File: src/rtl/ttc_stream_gen.sv
// ttc_stream_gen: serial TTC frame generator, NRZ, MSB first, back-to-back frames
// Ports: clksend/rstin (async, active-high) clock and reset; enable run request;
//   mode word source (0/3 sequence, 1 external handshake, 2 rotate);
//   word_in/word_valid/word_ready external word handshake; serial_out bit stream;
//   frame_start first-bit strobe; frame_count frames started; underrun mode-1 starvation pulse.
// Build option: define TTC_GEN_PARITY_EN to append an even-parity bit to every frame.
module ttc_stream_gen #(
  parameter int FRAME_W = 16,
  parameter int REPEAT = 16,
  parameter logic [FRAME_W-1:0] INIT_WORD = 16'h817E,
  parameter logic [FRAME_W-1:0] SEQ_INIT = 16'hF0F0,
  parameter logic [FRAME_W-1:0] IDLE_WORD = 16'hAAAA,
  parameter int CNT_W = 16
) (
  input  logic               clksend,
  input  logic               rstin,
  input  logic               enable,
  input  logic [1:0]         mode,
  input  logic [FRAME_W-1:0] word_in,
  input  logic               word_valid,
  output logic               word_ready,
  output logic               serial_out,
  output logic               frame_start,
  output logic [CNT_W-1:0]   frame_count,
  output logic               underrun
);
`ifdef TTC_GEN_PARITY_EN
  localparam int LEN = FRAME_W + 1;
`else
  localparam int LEN = FRAME_W;
`endif
  localparam int BW = $clog2(LEN + 1);
  localparam int RW = $clog2(REPEAT + 1);
  typedef enum logic {IDLE, RUN} state_t;
  state_t state;
  logic [BW-1:0] bit_cnt;
  logic [RW-1:0] rep_cnt;
  logic [FRAME_W-1:0] seq, word, shreg, next_word;
  logic frame_end, new_word, seq_step;
  // frame_end is the edge at which the last bit of the frame is on serial_out
  assign frame_end = state == RUN && bit_cnt == BW'(LEN - 1);
  assign new_word = rep_cnt == RW'(REPEAT - 1);
  assign word_ready = frame_end && enable && new_word && mode == 2'd1;
  assign seq_step = new_word && mode != 2'd1 && mode != 2'd2;
  always_comb
    next_word = !new_word ? word :
                mode == 2'd2 ? {word[FRAME_W-2:0], word[FRAME_W-1]} :
                mode == 2'd1 ? (word_valid ? word_in : IDLE_WORD) : seq;
  always_ff @(posedge clksend or posedge rstin) begin
    if (rstin) begin
      state <= IDLE;
      serial_out <= 1'b0;
      frame_start <= 1'b0;
      underrun <= 1'b0;
      frame_count <= '0;
      bit_cnt <= '0;
      rep_cnt <= '0;
      seq <= SEQ_INIT;
      word <= INIT_WORD;
      shreg <= '0;
    end else begin
      frame_start <= 1'b0;
      underrun <= 1'b0;
      if (state == IDLE) begin
        serial_out <= 1'b0;
        if (enable) begin
          state <= RUN;
          serial_out <= INIT_WORD[FRAME_W-1];
          frame_start <= 1'b1;
          shreg <= INIT_WORD << 1;
          word <= INIT_WORD;
          bit_cnt <= '0;
          rep_cnt <= '0;
          frame_count <= frame_count + 1'b1;
        end
      end else if (frame_end) begin
        bit_cnt <= '0;
        if (!enable) begin
          state <= IDLE;
          serial_out <= 1'b0;
        end else begin
          frame_start <= 1'b1;
          frame_count <= frame_count + 1'b1;
          rep_cnt <= new_word ? '0 : rep_cnt + 1'b1;
          word <= next_word;
          serial_out <= next_word[FRAME_W-1];
          shreg <= next_word << 1;
          seq <= seq_step ? seq + 1'b1 : seq;
          underrun <= word_ready & ~word_valid;
        end
      end else begin
        bit_cnt <= bit_cnt + 1'b1;
        shreg <= shreg << 1;
`ifdef TTC_GEN_PARITY_EN
        // after the last data bit the even-parity bit of the frame's word follows
        serial_out <= bit_cnt == BW'(FRAME_W - 1) ? ^word : shreg[FRAME_W-1];
`else
        serial_out <= shreg[FRAME_W-1];
`endif
      end
    end
  end
endmodule

File: config.mk
export PLATFORM = ihp-sg13g2
export DESIGN_NAME = ttc_stream_gen
export DESIGN_NICKNAME = d
export VERILOG_FILES = /design/src/rtl/ttc_stream_gen.sv
export SDC_FILE = /design/constraint.sdc
export NUM_CORES = 1
export LEC_CHECK = 0
export BUFFER_PORTS_ARGS = -buffer_cell sg13g2_buf_4
export CORE_ASPECT_RATIO = 0.7
export CORE_MARGIN = 25
export CORE_UTILIZATION = 38
export CTS_CLUSTER_DIAMETER = 50
export CTS_CLUSTER_SIZE = 5
export DETAILED_ROUTE_END_ITERATION = 8
export PLACE_DENSITY = 0.69
export SLEW_MARGIN = 40
export SYNTH_ARGS = -nofsm -noshare
export SYNTH_HDL_FRONTEND = slang
export SYNTH_SLANG_ARGS = --single-unit
File: constraint.sdc
create_clock -name clksend -period 1.87 [get_ports clksend]
set_input_delay 0.374 -clock clksend [delete_from_list [all_inputs] [get_ports clksend]]
set_output_delay 0.374 -clock clksend [all_outputs]
set_load 0.005 [all_outputs]
==> impl_results.md, run 1 <==
- Mapped Cells: 472
- Crit-path cells: nand4_1 -> nor2_2 -> nand2_2 -> nor2_1 -> buf_4
- Power Dens Cells: ~570 mW/mm^2
- Post-DP HPWL: about 13000 um
- Finished Core Util: between 40% and 50%
- Wl on Metal2: ~7500 um
- Antenna-violating nets left: 0
- Antenna violations before repair: 0
- Post-synthesis cell type count: 33
- Final #Nets: ~580
- Number of DRC markers in iteration 0: about 290
- Final setup TNS: 0 ns
- Post-Syn Nets: 494
- Area of the multi-input gates: between 0.003 and 0.004 sq mm
- Buf+Inv Stages, Crit Path: 1
- Largest net degree at the start of global routing: 17
- Resized Gates After CTS: 0
- Metal4 routed WL: about 560 um
- Critical path fanouts, max: 8
- Global routing's busiest layer: Metal2
- Post-route DRC: 0
- Row count: 30
- H-tree depth: 4
- Layout Skew: roughly 0.004 ns
- Register area share after synthesis: approximately 50%
- Static leakage: just under 700 nW
- Routed WL per cell: 29.4 um
- Core area: around 0.019 sq mm
- DP Area: between 0.008 and 0.009 sq mm
- Final instance area: ~0.0091 sq mm
- Drt pass-1 iters: 4
- First-pass GRT wire length: between 20000 and 30000 um
- Detail Route Metal3 WL: between 8000 and 9000 um
- Seq. cell area: about 0.0038 sq mm
- Post-synthesis area per instance: roughly 16 sq um
- Global route overflow: 0
- Number of synthesized register bits: between 70 and 80
- Commonest cells after routing, fill and taps aside: dfrbpq_1, o21ai_1, buf_1, nand2_1, buf_4
- Die Area: around 0.037 sq mm
- CP Capture Type: output pin
- Final setup margin: slightly below 0.09 ns
- Latest clock arrival within the worst-skew pair: between 0.2 and 0.3 ns
- Fin crit share: between 90% and 100%
- DIE WIDTH: roughly 220 um
- Vias in the first global route: 3737
- Outcome: finished with violations
- RSZ-0062 raised after global routing: false
- Crit-path slowest cell: nor2_2
- Detailed Route WL: ~16000 um
- Slew Viols, Final: 0
- Critical Path Max Stage Delay: 0.29 ns
- CTS clk-pin slew, worst paths: about 0.030 ns
- Least-Margin Pin Slew: 0.449 ns
- Max-fanout violation count: 1
- Port Buffers: 41
- Hold buffers post-CTS: 0
- Post-CTS setup buffer count: 0
- Largest delay contributor family on the critical path: simple AND/OR/NAND/NOR gates
- Metal2 usage: about 14%
- Hold Path Class: input pin to flop
- CTS Sinks: 77
- TAP cells: 0
- Number of diodes: 0
- Failing checks: max-fanout violations
- Share of layout cells above drive strength 1: between 10% and 20%
- CP arrival: 1.41 ns
- Clk buf depth: 2
- Worst path required time: 1.50 ns
- Area growth, synth to finish: 19.2%
- RD Place Congestion: roughly 0.5
- CP Class: flop to output pin
- Max Cap Viol: 0
- Hold slack: ~0.25 ns
- Metal3 Use GR: 10.9%
- Max IR drop VDD: 15.5 mV
- GRT Util Overall: 6.11%
- CP Launch Type: flop
- FMAX: between 500 and 600 MHz
- Final Hold Vio Count: 0
- Via count: roughly 3700
- Min Tclk post-route: roughly 1.8 ns
- Filler Cell Count: about 1100
- CTS tree: done
- Initial core utilization: 39.8%
- Root buffer cell: buf_8
- Final setup fails: 0
- Ports: between 40 and 50
- Pre-CTS WS: ~0.29 ns
- Die H: 168 um
- Number of CTS-inserted buffers: 17
- Ys Warns: 1
- Syn Std Cell Area: 0.00761 sq mm
- GRT Metal4 Usage: less than 1%
- Slew margin rel.: between 80% and 90%
- Routed vias/inst: 6.65
- Commonest non-fill, non-tap cell in the layout: dfrbpq_1
[sequential cells by signal (all words and copies together), names as in the netlist]
register     count
frame_count     16
seq             16
word            16
shreg           15
bit_cnt          5
rep_cnt          5
frame_start      1
serial_out       1
state            1
underrun         1
[worst paths after layout]
check | start | to | slack, ns | depth (start not counted)
worst max-delay path | rep_cnt[0] | word_ready | 0.09 | 5
worst min-delay path | enable | rep_cnt[4] | 0.25 | 2
worst max register to register | bit_cnt[0] | word[9] | 0.23 | 5
worst min register to register | frame_count[15] | frame_count[15] | 0.28 | 1
max in group asynchronous | rstin | word[2] | 0.97 | 5
min in group asynchronous | rstin | word[10] | 0.52 | 3
[per-stage QoR]
step	total power (W)	cells
3_5_place_dp	0.00331	534
3_3_place_gp	0.00329	534
5_1_grt	0.00532	554
6_report	0.00514	554
2_1_floorplan	0.00309	472
4_1_cts	0.00515	554
[power breakdown]
| part | total, W | switching, W | internal, W |
|---|---|---|---|
| Clock | 0.00183 | 0.000550 | 0.00128 |
| Sequential | 0.00271 | 0.000142 | 0.00257 |
| Combinational | 0.000593 | 0.000343 | 0.000250 |
| Total | 0.00514 | 0.00103 | 0.00410 |
[layout make-up]
class	instances	share of cell area, %
clock buffers	17	8.26
clock inverters	3	0.180
flip-flops and latches	77	41.6
inverters	32	1.94
multi-input cells	331	37.0
repair buffers	94	11.0
[per-layer routing]
metal	part of all wire (%)	vias up
Metal1	-	1855
Metal5	0	-
Metal3	50	109
Metal2	46	1719
Metal4	3.4	0
[cell families (layout without fill, tap and decap cells)]
| logic type | Yosys count | count (layout) | share of synthesized area (%) |
|---|---|---|---|
| AO/OA/AOI/OAI | 127 | 127 | 17.1 |
| XOR/XNOR | 32 | 32 | 6.11 |
| buffers and inverters | 64 | 146 | 6.37 |
| flip-flops | 77 | 77 | 49.6 |
| multiplexers | 4 | 4 | 0.954 |
| AND/OR/NAND/NOR | 168 | 168 | 19.9 |
[cells in the mapped netlist]
| cell type | instances | area, sq um |
|---|---|---|
| and2_1 | 13 | 118 |
| xnor2_1 | 23 | 334 |
| or4_1 | 2 | 29.0 |
| nand2_1 | 42 | 305 |
| xor2_1 | 9 | 131 |
| buf_1 | 19 | 138 |
| a21o_1 | 16 | 203 |
| inv_1 | 32 | 174 |
| and4_1 | 2 | 29.0 |
| nand2b_1 | 18 | 163 |
| mux2_1 | 4 | 72.6 |
| a22oi_1 | 16 | 174 |
| nor4_2 | 2 | 43.5 |
| nor2b_1 | 11 | 99.8 |
| nor3_1 | 14 | 127 |
| and4_2 | 1 | 16.3 |
| nand3b_1 | 2 | 25.4 |
| nand3_1 | 17 | 154 |
| a221oi_1 | 11 | 160 |
| buf_8 | 3 | 70.8 |
| nor4_1 | 3 | 32.7 |
| nand4_1 | 11 | 120 |
| o21ai_1 | 66 | 599 |
| or3_1 | 1 | 12.7 |
| nor2_2 | 1 | 10.9 |
| or2_1 | 1 | 9.07 |
| a21oi_1 | 18 | 163 |
| nor2_1 | 22 | 160 |
| and3_1 | 3 | 38.1 |
| nand2_2 | 2 | 21.8 |
| buf_4 | 2 | 29.0 |
| buf_2 | 8 | 72.6 |
| dfrbpq_1 | 77 | 3770 |
(Power assumes the default switching activity.)
==> inputs of run 2 (changes only) <==
PLACE_DENSITY = 0.67   (was 0.69)
clock period = 2.15 ns   (was 1.87 ns; I/O delays follow)
==> run 2 against run 1 <==
The run still ends with max-fanout violations unresolved. Clock skew grew 0.0062 ns. Hold slack gained 0.029 ns. Cell count shrank 2.0%. Combinational power shrank 15%. Non-clock buffer count shrank 11. Worst setup slack gained 0.24 ns. Critical path type unchanged. Largest power group unchanged.
==> impl_results.md, run 2 (synthesis results as in run 1) <==
- Outcome: finished with violations (unchanged)
- Failing checks: max-fanout violations (unchanged)
- Final setup fails: 0 (unchanged)
- Hold buffers post-CTS: 0 (unchanged)
- CP Class: flop to output pin (unchanged)
- Clk buf depth: 2 (unchanged)
- Final Hold Vio Count: 0 (unchanged)
- Die Area: 0.0369 sq mm (unchanged)
- Crit-path slowest cell: nor3_1 (was nor2_2)
- Regs by FF count: frame_count: 16 flops, seq: 16 flops, word: 16 flops (unchanged)
- Max Cap Viol: 0 (unchanged)
- Number of diodes: 0 (unchanged)
- Slew margin rel.: 79.8% (was 82.1%)
- Power Dens Cells: 498 mW/mm^2 (was 567 mW/mm^2)
- Final setup TNS: 0 ns (unchanged)
- Clock share of power: 35.8% (was 35.7%)
- TAP cells: 0 (unchanged)
- Antenna-violating nets left: 0 (unchanged)
- Worst Setup SP: bit_cnt[1] (was rep_cnt[0])
- Logic gate share of total power: 11.3% (was 11.5%)
- First-pass GRT wire length: 25500 um (was 25600 um)
- Die H: 168 um (unchanged)
- Min Tclk post-route: between 1.5 and 2 ns
- Critical Path Max Stage Delay: 0.27 ns (was 0.29 ns)
- Final #Nets: 564 (was 575)
- Internal power: 0.00356 W (was 0.00410 W)
- FMAX: between 500 and 600 MHz
- Filler Cell Count: 1125 (was 1105)
- Row count: 30 (unchanged)
- Share of layout cells above drive strength 1: 12.0% (was 12.5%)
- Commonest cells after routing, fill and taps aside: dfrbpq_1, o21ai_1, nand2_1, buf_4, buf_1 (was dfrbpq_1, o21ai_1, buf_1, nand2_1, buf_4)
- GRT Util Overall: 5.99% (was 6.11%)
- Vias in the first global route: 3801 (was 3737)
- RD Place Congestion: 0.493 (was 0.505)
- Max-fanout violation count: 1 (unchanged)
- Post-route DRC: 0 (unchanged)
- Post-DP HPWL: 12600 um (was 12900 um)
- Global route overflow: 0 (unchanged)
- Port Buffers: 41 (unchanged)
- Resized Gates After CTS: 0 (unchanged)
- Post-CTS setup buffer count: 0 (unchanged)
- Root buffer cell: buf_8 (unchanged)
- Detailed Route WL: 15900 um (was 16300 um)
- Routed vias/inst: 6.72 (was 6.65)
- Core area: 0.0191 sq mm (unchanged)
- Worst hold start: frame_count[15] (was enable)
- DIE WIDTH: 219 um (unchanged)
- Slew Viols, Final: 0 (unchanged)
- Area of the multi-input gates: 0.00335 sq mm (unchanged)
- Largest net degree at the start of global routing: 17 (unchanged)
- CP Launch Type: flop (unchanged)
- Layout Skew: 0.0102 ns (was 0.00398 ns)
- CTS Sinks: 77 (unchanged)
- Final instance area: 0.00896 sq mm (was 0.00907 sq mm)
- Number of CTS-inserted buffers: 17 (unchanged)
- Fin crit share: 84.8%
- Max IR drop VDD: 7.59 mV (was 15.5 mV)
- Area growth, synth to finish: 17.8% (was 19.2%)
- DP Area: 0.00820 sq mm (was 0.00830 sq mm)
- Net Switching: 0.000900 W (was 0.00103 W)
- H-tree depth: 4 (unchanged)
- Crit-path cells: nand4_1 -> buf_1 -> nor3_1 -> nand2_2 -> nor2_1 -> buf_4 (was nand4_1 -> nor2_2 -> nand2_2 -> nor2_1 -> buf_4)
- Least-Margin Pin Slew: 0.507 ns (was 0.449 ns)
- Drt pass-1 iters: 4 (unchanged)
- Routed WL per cell: 29.3 um (was 29.4 um)
- Hold Path Class: flop to flop (was input pin to flop)
- Critical path fanouts, max: 7 (was 8)
- Seq. cell area: 0.00377 sq mm (unchanged)
- Ports: 42 (unchanged)
- Worst path required time: 1.72 ns (was 1.50 ns)
- Latest clock arrival within the worst-skew pair: 0.30 ns (was 0.29 ns)
- RR Startpoint: bit_cnt[1] (was bit_cnt[0])
- Number of DRC markers in iteration 0: 206 (was 291)
- CP arrival: 1.39 ns (was 1.41 ns)
- Commonest non-fill, non-tap cell in the layout: dfrbpq_1 (unchanged)
- Antenna violations before repair: 0 (unchanged)
- Static leakage: 690 nW (was 687 nW)
- CTS tree: done (unchanged)
- CTS clk-pin slew, worst paths: 0.03 ns (about the same)
- CP Capture Type: output pin (unchanged)
- Via count: 3649 (was 3683)
- Initial core utilization: 39.8% (unchanged)
- Flop pwr share: 52.8% (about the same)
- RSZ-0062 raised after global routing: false (unchanged)
- Switch share: 20.2% (was 20.1%)
## run 2: cell count changes in the layout (fill, tap and decap cells not counted), sizes merged
cell,before,now
buf,111,100
## run 2: cell type report
| class | instances | share of cell area, % |
|---|---|---|
| sequential | 77 | 42.1 |
| timing repair buffer | 83 | 10.1 |
| multi-input combinational | 331 | 37.4 |
| clock buffer | 17 | 8.36 |
| clock inverter | 3 | 0.182 |
| inverter | 32 | 1.94 |
## run 2: per-stage QoR
step	total power (W)	instances	hold slack, ns	worst slack (ns)	utilization, %
after floorplan	0.00270	472	0.257	0.174	-
after global placement	0.00285	523	0.272	0.566	42.9
after detailed placement	0.00287	523	0.280	0.525	42.9
after CTS	0.00448	543	0.281	0.314	46.9
after global routing	0.00462	543	0.300	0.213	46.9
final	0.00446	543	0.280	0.326	46.9
## run 2: critical path, delay by kind of cell (launching register included)
kind / cells / cell delay (ns)
buffers and inverters: 2 / 0.28
flip-flops: 1 / 0.23
AND/OR/NAND/NOR: 4 / 0.59
## run 2: metal layers
metal	share of wire, %	GRT usage [%]	vias to the layer above	wire length, um
Metal2	45	13.1	1713	7220
Metal4	3.5	0.143	4	553
Metal1	-	-	1830	-
Metal5	0.15	0	-	24
Metal3	51	10.9	102	8110
## run 2: power by group through the flow
stage / combinational (W) / sequential (W) / clock, W
3_3_place_gp: 0.000485 / 0.00237 / 0
4_1_cts: 0.000503 / 0.00235 / 0.00162
5_1_grt: 0.000562 / 0.00238 / 0.00168
2_1_floorplan: 0.000367 / 0.00233 / 0
6_report: 0.000506 / 0.00236 / 0.00160
3_5_place_dp: 0.000499 / 0.00237 / 0
## run 2: worst paths after layout
| check | end | slack [ns] | depth (start not counted) |
|---|---|---|---|
| setup reg to reg | frame_count[8] | 0.51 | 6 |
| setup / recovery | word_ready | 0.33 | 6 |
| min in group asynchronous | word[7] | 0.44 | 2 |
| hold / removal | frame_count[15] | 0.28 | 1 |
| hold reg to reg | frame_count[15] | 0.28 | 1 |
| max in group asynchronous | shreg[15] | 1.13 | 4 |
==> inputs of run 3 (changes only) <==
clock period = 1.9 ns   (was 2.15 ns; I/O delays follow)
==> run 3 against run 2 <==
The flow still finishes with violations (max-fanout violations). Wire length decreased by 1.2%. Final area up 0.91%. Clock power increased by 12%. Via count fell by 1.8%. Cell count grew 1.8%. Critical path depth did not move. Combinational power grew 13%. Sequential power increased by 13%. First-iteration DRC count is 16% lower. Clock skew grew 0.0014 ns. Register-to-register slack got worse by 0.18 ns. Critical path type unchanged.
==> impl_results.md, run 3 (synthesis results as in run 1) <==
- Share of layout cells above drive strength 1: 12.1% (was 12.0%)
- Routed WL per cell: 28.4 um (was 29.3 um)
- Worst path required time: 1.52 ns (was 1.72 ns)
- GRT Util Overall: 5.88% (was 5.99%)
- Ports: 42 (unchanged)
- Commonest cells after routing, fill and taps aside: dfrbpq_1, o21ai_1, buf_1, nand2_1, buf_4 (was dfrbpq_1, o21ai_1, nand2_1, buf_4, buf_1)
- Outcome: finished with violations (unchanged)
- Metal3 Use GR: 10.7% (was 10.9%)
- Internal power: 0.00404 W (was 0.00356 W)
- Clock share of power: 35.8% (about the same)
- Clk buf depth: 2 (unchanged)
- Final Hold Vio Count: 0 (unchanged)
- Vias in the first global route: 3729 (was 3801)
- Port Buffers: 41 (unchanged)
- Die H: 168 um (unchanged)
- Commonest non-fill, non-tap cell in the layout: dfrbpq_1 (unchanged)
- H-tree depth: 4 (unchanged)
- DIE WIDTH: 219 um (unchanged)
- Number of diodes: 0 (unchanged)
- Hold buffers post-CTS: 0 (unchanged)
- Post-DP HPWL: 12500 um (was 12600 um)
- Largest net degree at the start of global routing: 17 (unchanged)
- Failing checks: max-fanout violations (unchanged)
- Core area: 0.0191 sq mm (unchanged)
- Die Area: 0.0369 sq mm (unchanged)
- Antenna-violating nets left: 0 (unchanged)
- CP arrival: 1.36 ns (was 1.39 ns)
- Area growth, synth to finish: 18.9% (was 17.8%)
- FMAX: about 580 MHz
- Final setup fails: 0 (unchanged)
- Post-CTS setup buffer count: 0 (unchanged)
- Via count: 3584 (was 3649)
- Layout Skew: 0.0116 ns (was 0.0102 ns)
- Pre-CTS WS: 0.251 ns (was 0.525 ns)
- Root buffer cell: buf_8 (unchanged)
- Net Switching: 0.000998 W (was 0.000900 W)
- Final instance area: 0.00905 sq mm (was 0.00896 sq mm)
- Switch share: 19.8% (was 20.2%)
- Global route overflow: 0 (unchanged)
- Metal2 usage: 13.0% (was 13.1%)
- RSZ-0062 raised after global routing: false (unchanged)
- Least-Margin Pin Slew: 0.496 ns (was 0.507 ns)
- Drt pass-1 iters: 4 (unchanged)
- Regs by FF count: frame_count: 16 flops, seq: 16 flops, word: 16 flops (unchanged)
- First-pass GRT wire length: 24900 um (was 25500 um)
- Max-fanout violation count: 1 (unchanged)
- Initial core utilization: 39.8% (unchanged)
- GRT Metal4 Usage: 0.0715% (was 0.143%)
- Post-route DRC: 0 (unchanged)
- Power Dens Cells: 557 mW/mm^2 (was 498 mW/mm^2)
- DP Area: 0.00827 sq mm (was 0.00820 sq mm)
- Detailed Route WL: 15700 um (was 15900 um)
- Antenna violations before repair: 0 (unchanged)
- Slew margin rel.: 80.2% (was 79.8%)
- CTS clk-pin slew, worst paths: 0.03 ns (about the same)
- CTS Sinks: 77 (unchanged)
- Critical path fanouts, max: 6 (was 7)
- Row count: 30 (unchanged)
- Routed vias/inst: 6.48 (was 6.72)
- RD Place Congestion: 0.497 (was 0.493)
- Flop pwr share: 52.8% (about the same)
- Final #Nets: 574 (was 564)
- Hold Path Class: flop to flop (unchanged)
- Logic gate share of total power: 11.3% (about the same)
- TAP cells: 0 (unchanged)
- Inst Count DP: 531 (was 523)
- CP Capture Type: output pin (unchanged)
- Final cell count without fillers: 553 (was 543)
- Max Cap Viol: 0 (unchanged)
- Max IR drop VDD: 12.1 mV (was 7.59 mV)
- Final setup margin: 0.164 ns (was 0.326 ns)
- Static leakage: 684 nW (was 690 nW)
- Resized Gates After CTS: 0 (unchanged)
- Final setup TNS: 0 ns (unchanged)
- Latest clock arrival within the worst-skew pair: 0.30 ns (about the same)
- Fin crit share: 91.4%
- Number of DRC markers in iteration 0: 173 (was 206)
- CP Class: flop to output pin (unchanged)
- CTS tree: done (unchanged)
- CP Launch Type: flop (unchanged)
- Number of CTS-inserted buffers: 17 (unchanged)
- Min Tclk post-route: approximately 1.7 ns
- Slew Viols, Final: 0 (unchanged)
- Global routing's busiest layer: Metal2 (unchanged)
==> run 3: worst max-delay path, cell delays in order, from the launching register on <==
cell and delay (ns):
dfrbpq_1 0.23, nand4_1 0.22, buf_1 0.14, nor3_1 0.19, nand2_2 0.09, nor2_1 0.07, buf_4 0.11
==> run 3: layout make-up <==
cell class	count	area (sq um)
Fill cell	1125	10100
Sequential cell	77	3770
Multi-Input combinational cell	331	3350
Timing Repair Buffer	93	982
Clock buffer	17	749
Inverter	32	176
Clock inverter	3	16.3
==> run 3: final timing paths <==
path	to	slack [ns]	cells after the start	from
max in group asynchronous	seq[14]	1.07	4	rstin
worst max-delay path	word_ready	0.16	6	bit_cnt[1]
worst min-delay path	frame_count[15]	0.28	1	frame_count[15]
worst min register to register	frame_count[15]	0.28	1	frame_count[15]
min in group asynchronous	rep_cnt[0]	0.49	3	rstin
worst max register to register	word[9]	0.33	6	bit_cnt[1]
==> run 3: power groups by stage <==
stage,clock network (W),logic (W),registers [W]
3_5_place_dp,0,0.000564,0.00268
3_3_place_gp,0,0.000546,0.00267
4_1_cts,0.00183,0.000565,0.00266
2_1_floorplan,0,0.000415,0.00263
5_1_grt,0.00191,0.000631,0.00269
6_report,0.00180,0.000570,0.00266
==> run 3: through the flow <==
stage	power (W)	util, %	hold slack, ns
2_1_floorplan	0.00305	-	0.257
3_3_place_gp	0.00322	43.3	0.274
3_5_place_dp	0.00324	43.3	0.273
4_1_cts	0.00506	47.3	0.284
5_1_grt	0.00523	47.4	0.301
6_report	0.00504	47.4	0.281
==> run 3: routing by layer <==
layer / wire length [um] / share of wire [%] / vias up
Metal1: - / - / 1859
Metal2: 7410 / 47 / 1643
Metal3: 7900 / 50 / 74
Metal4: 358 / 2.3 / 8
Metal5: 42 / 0.27 / -
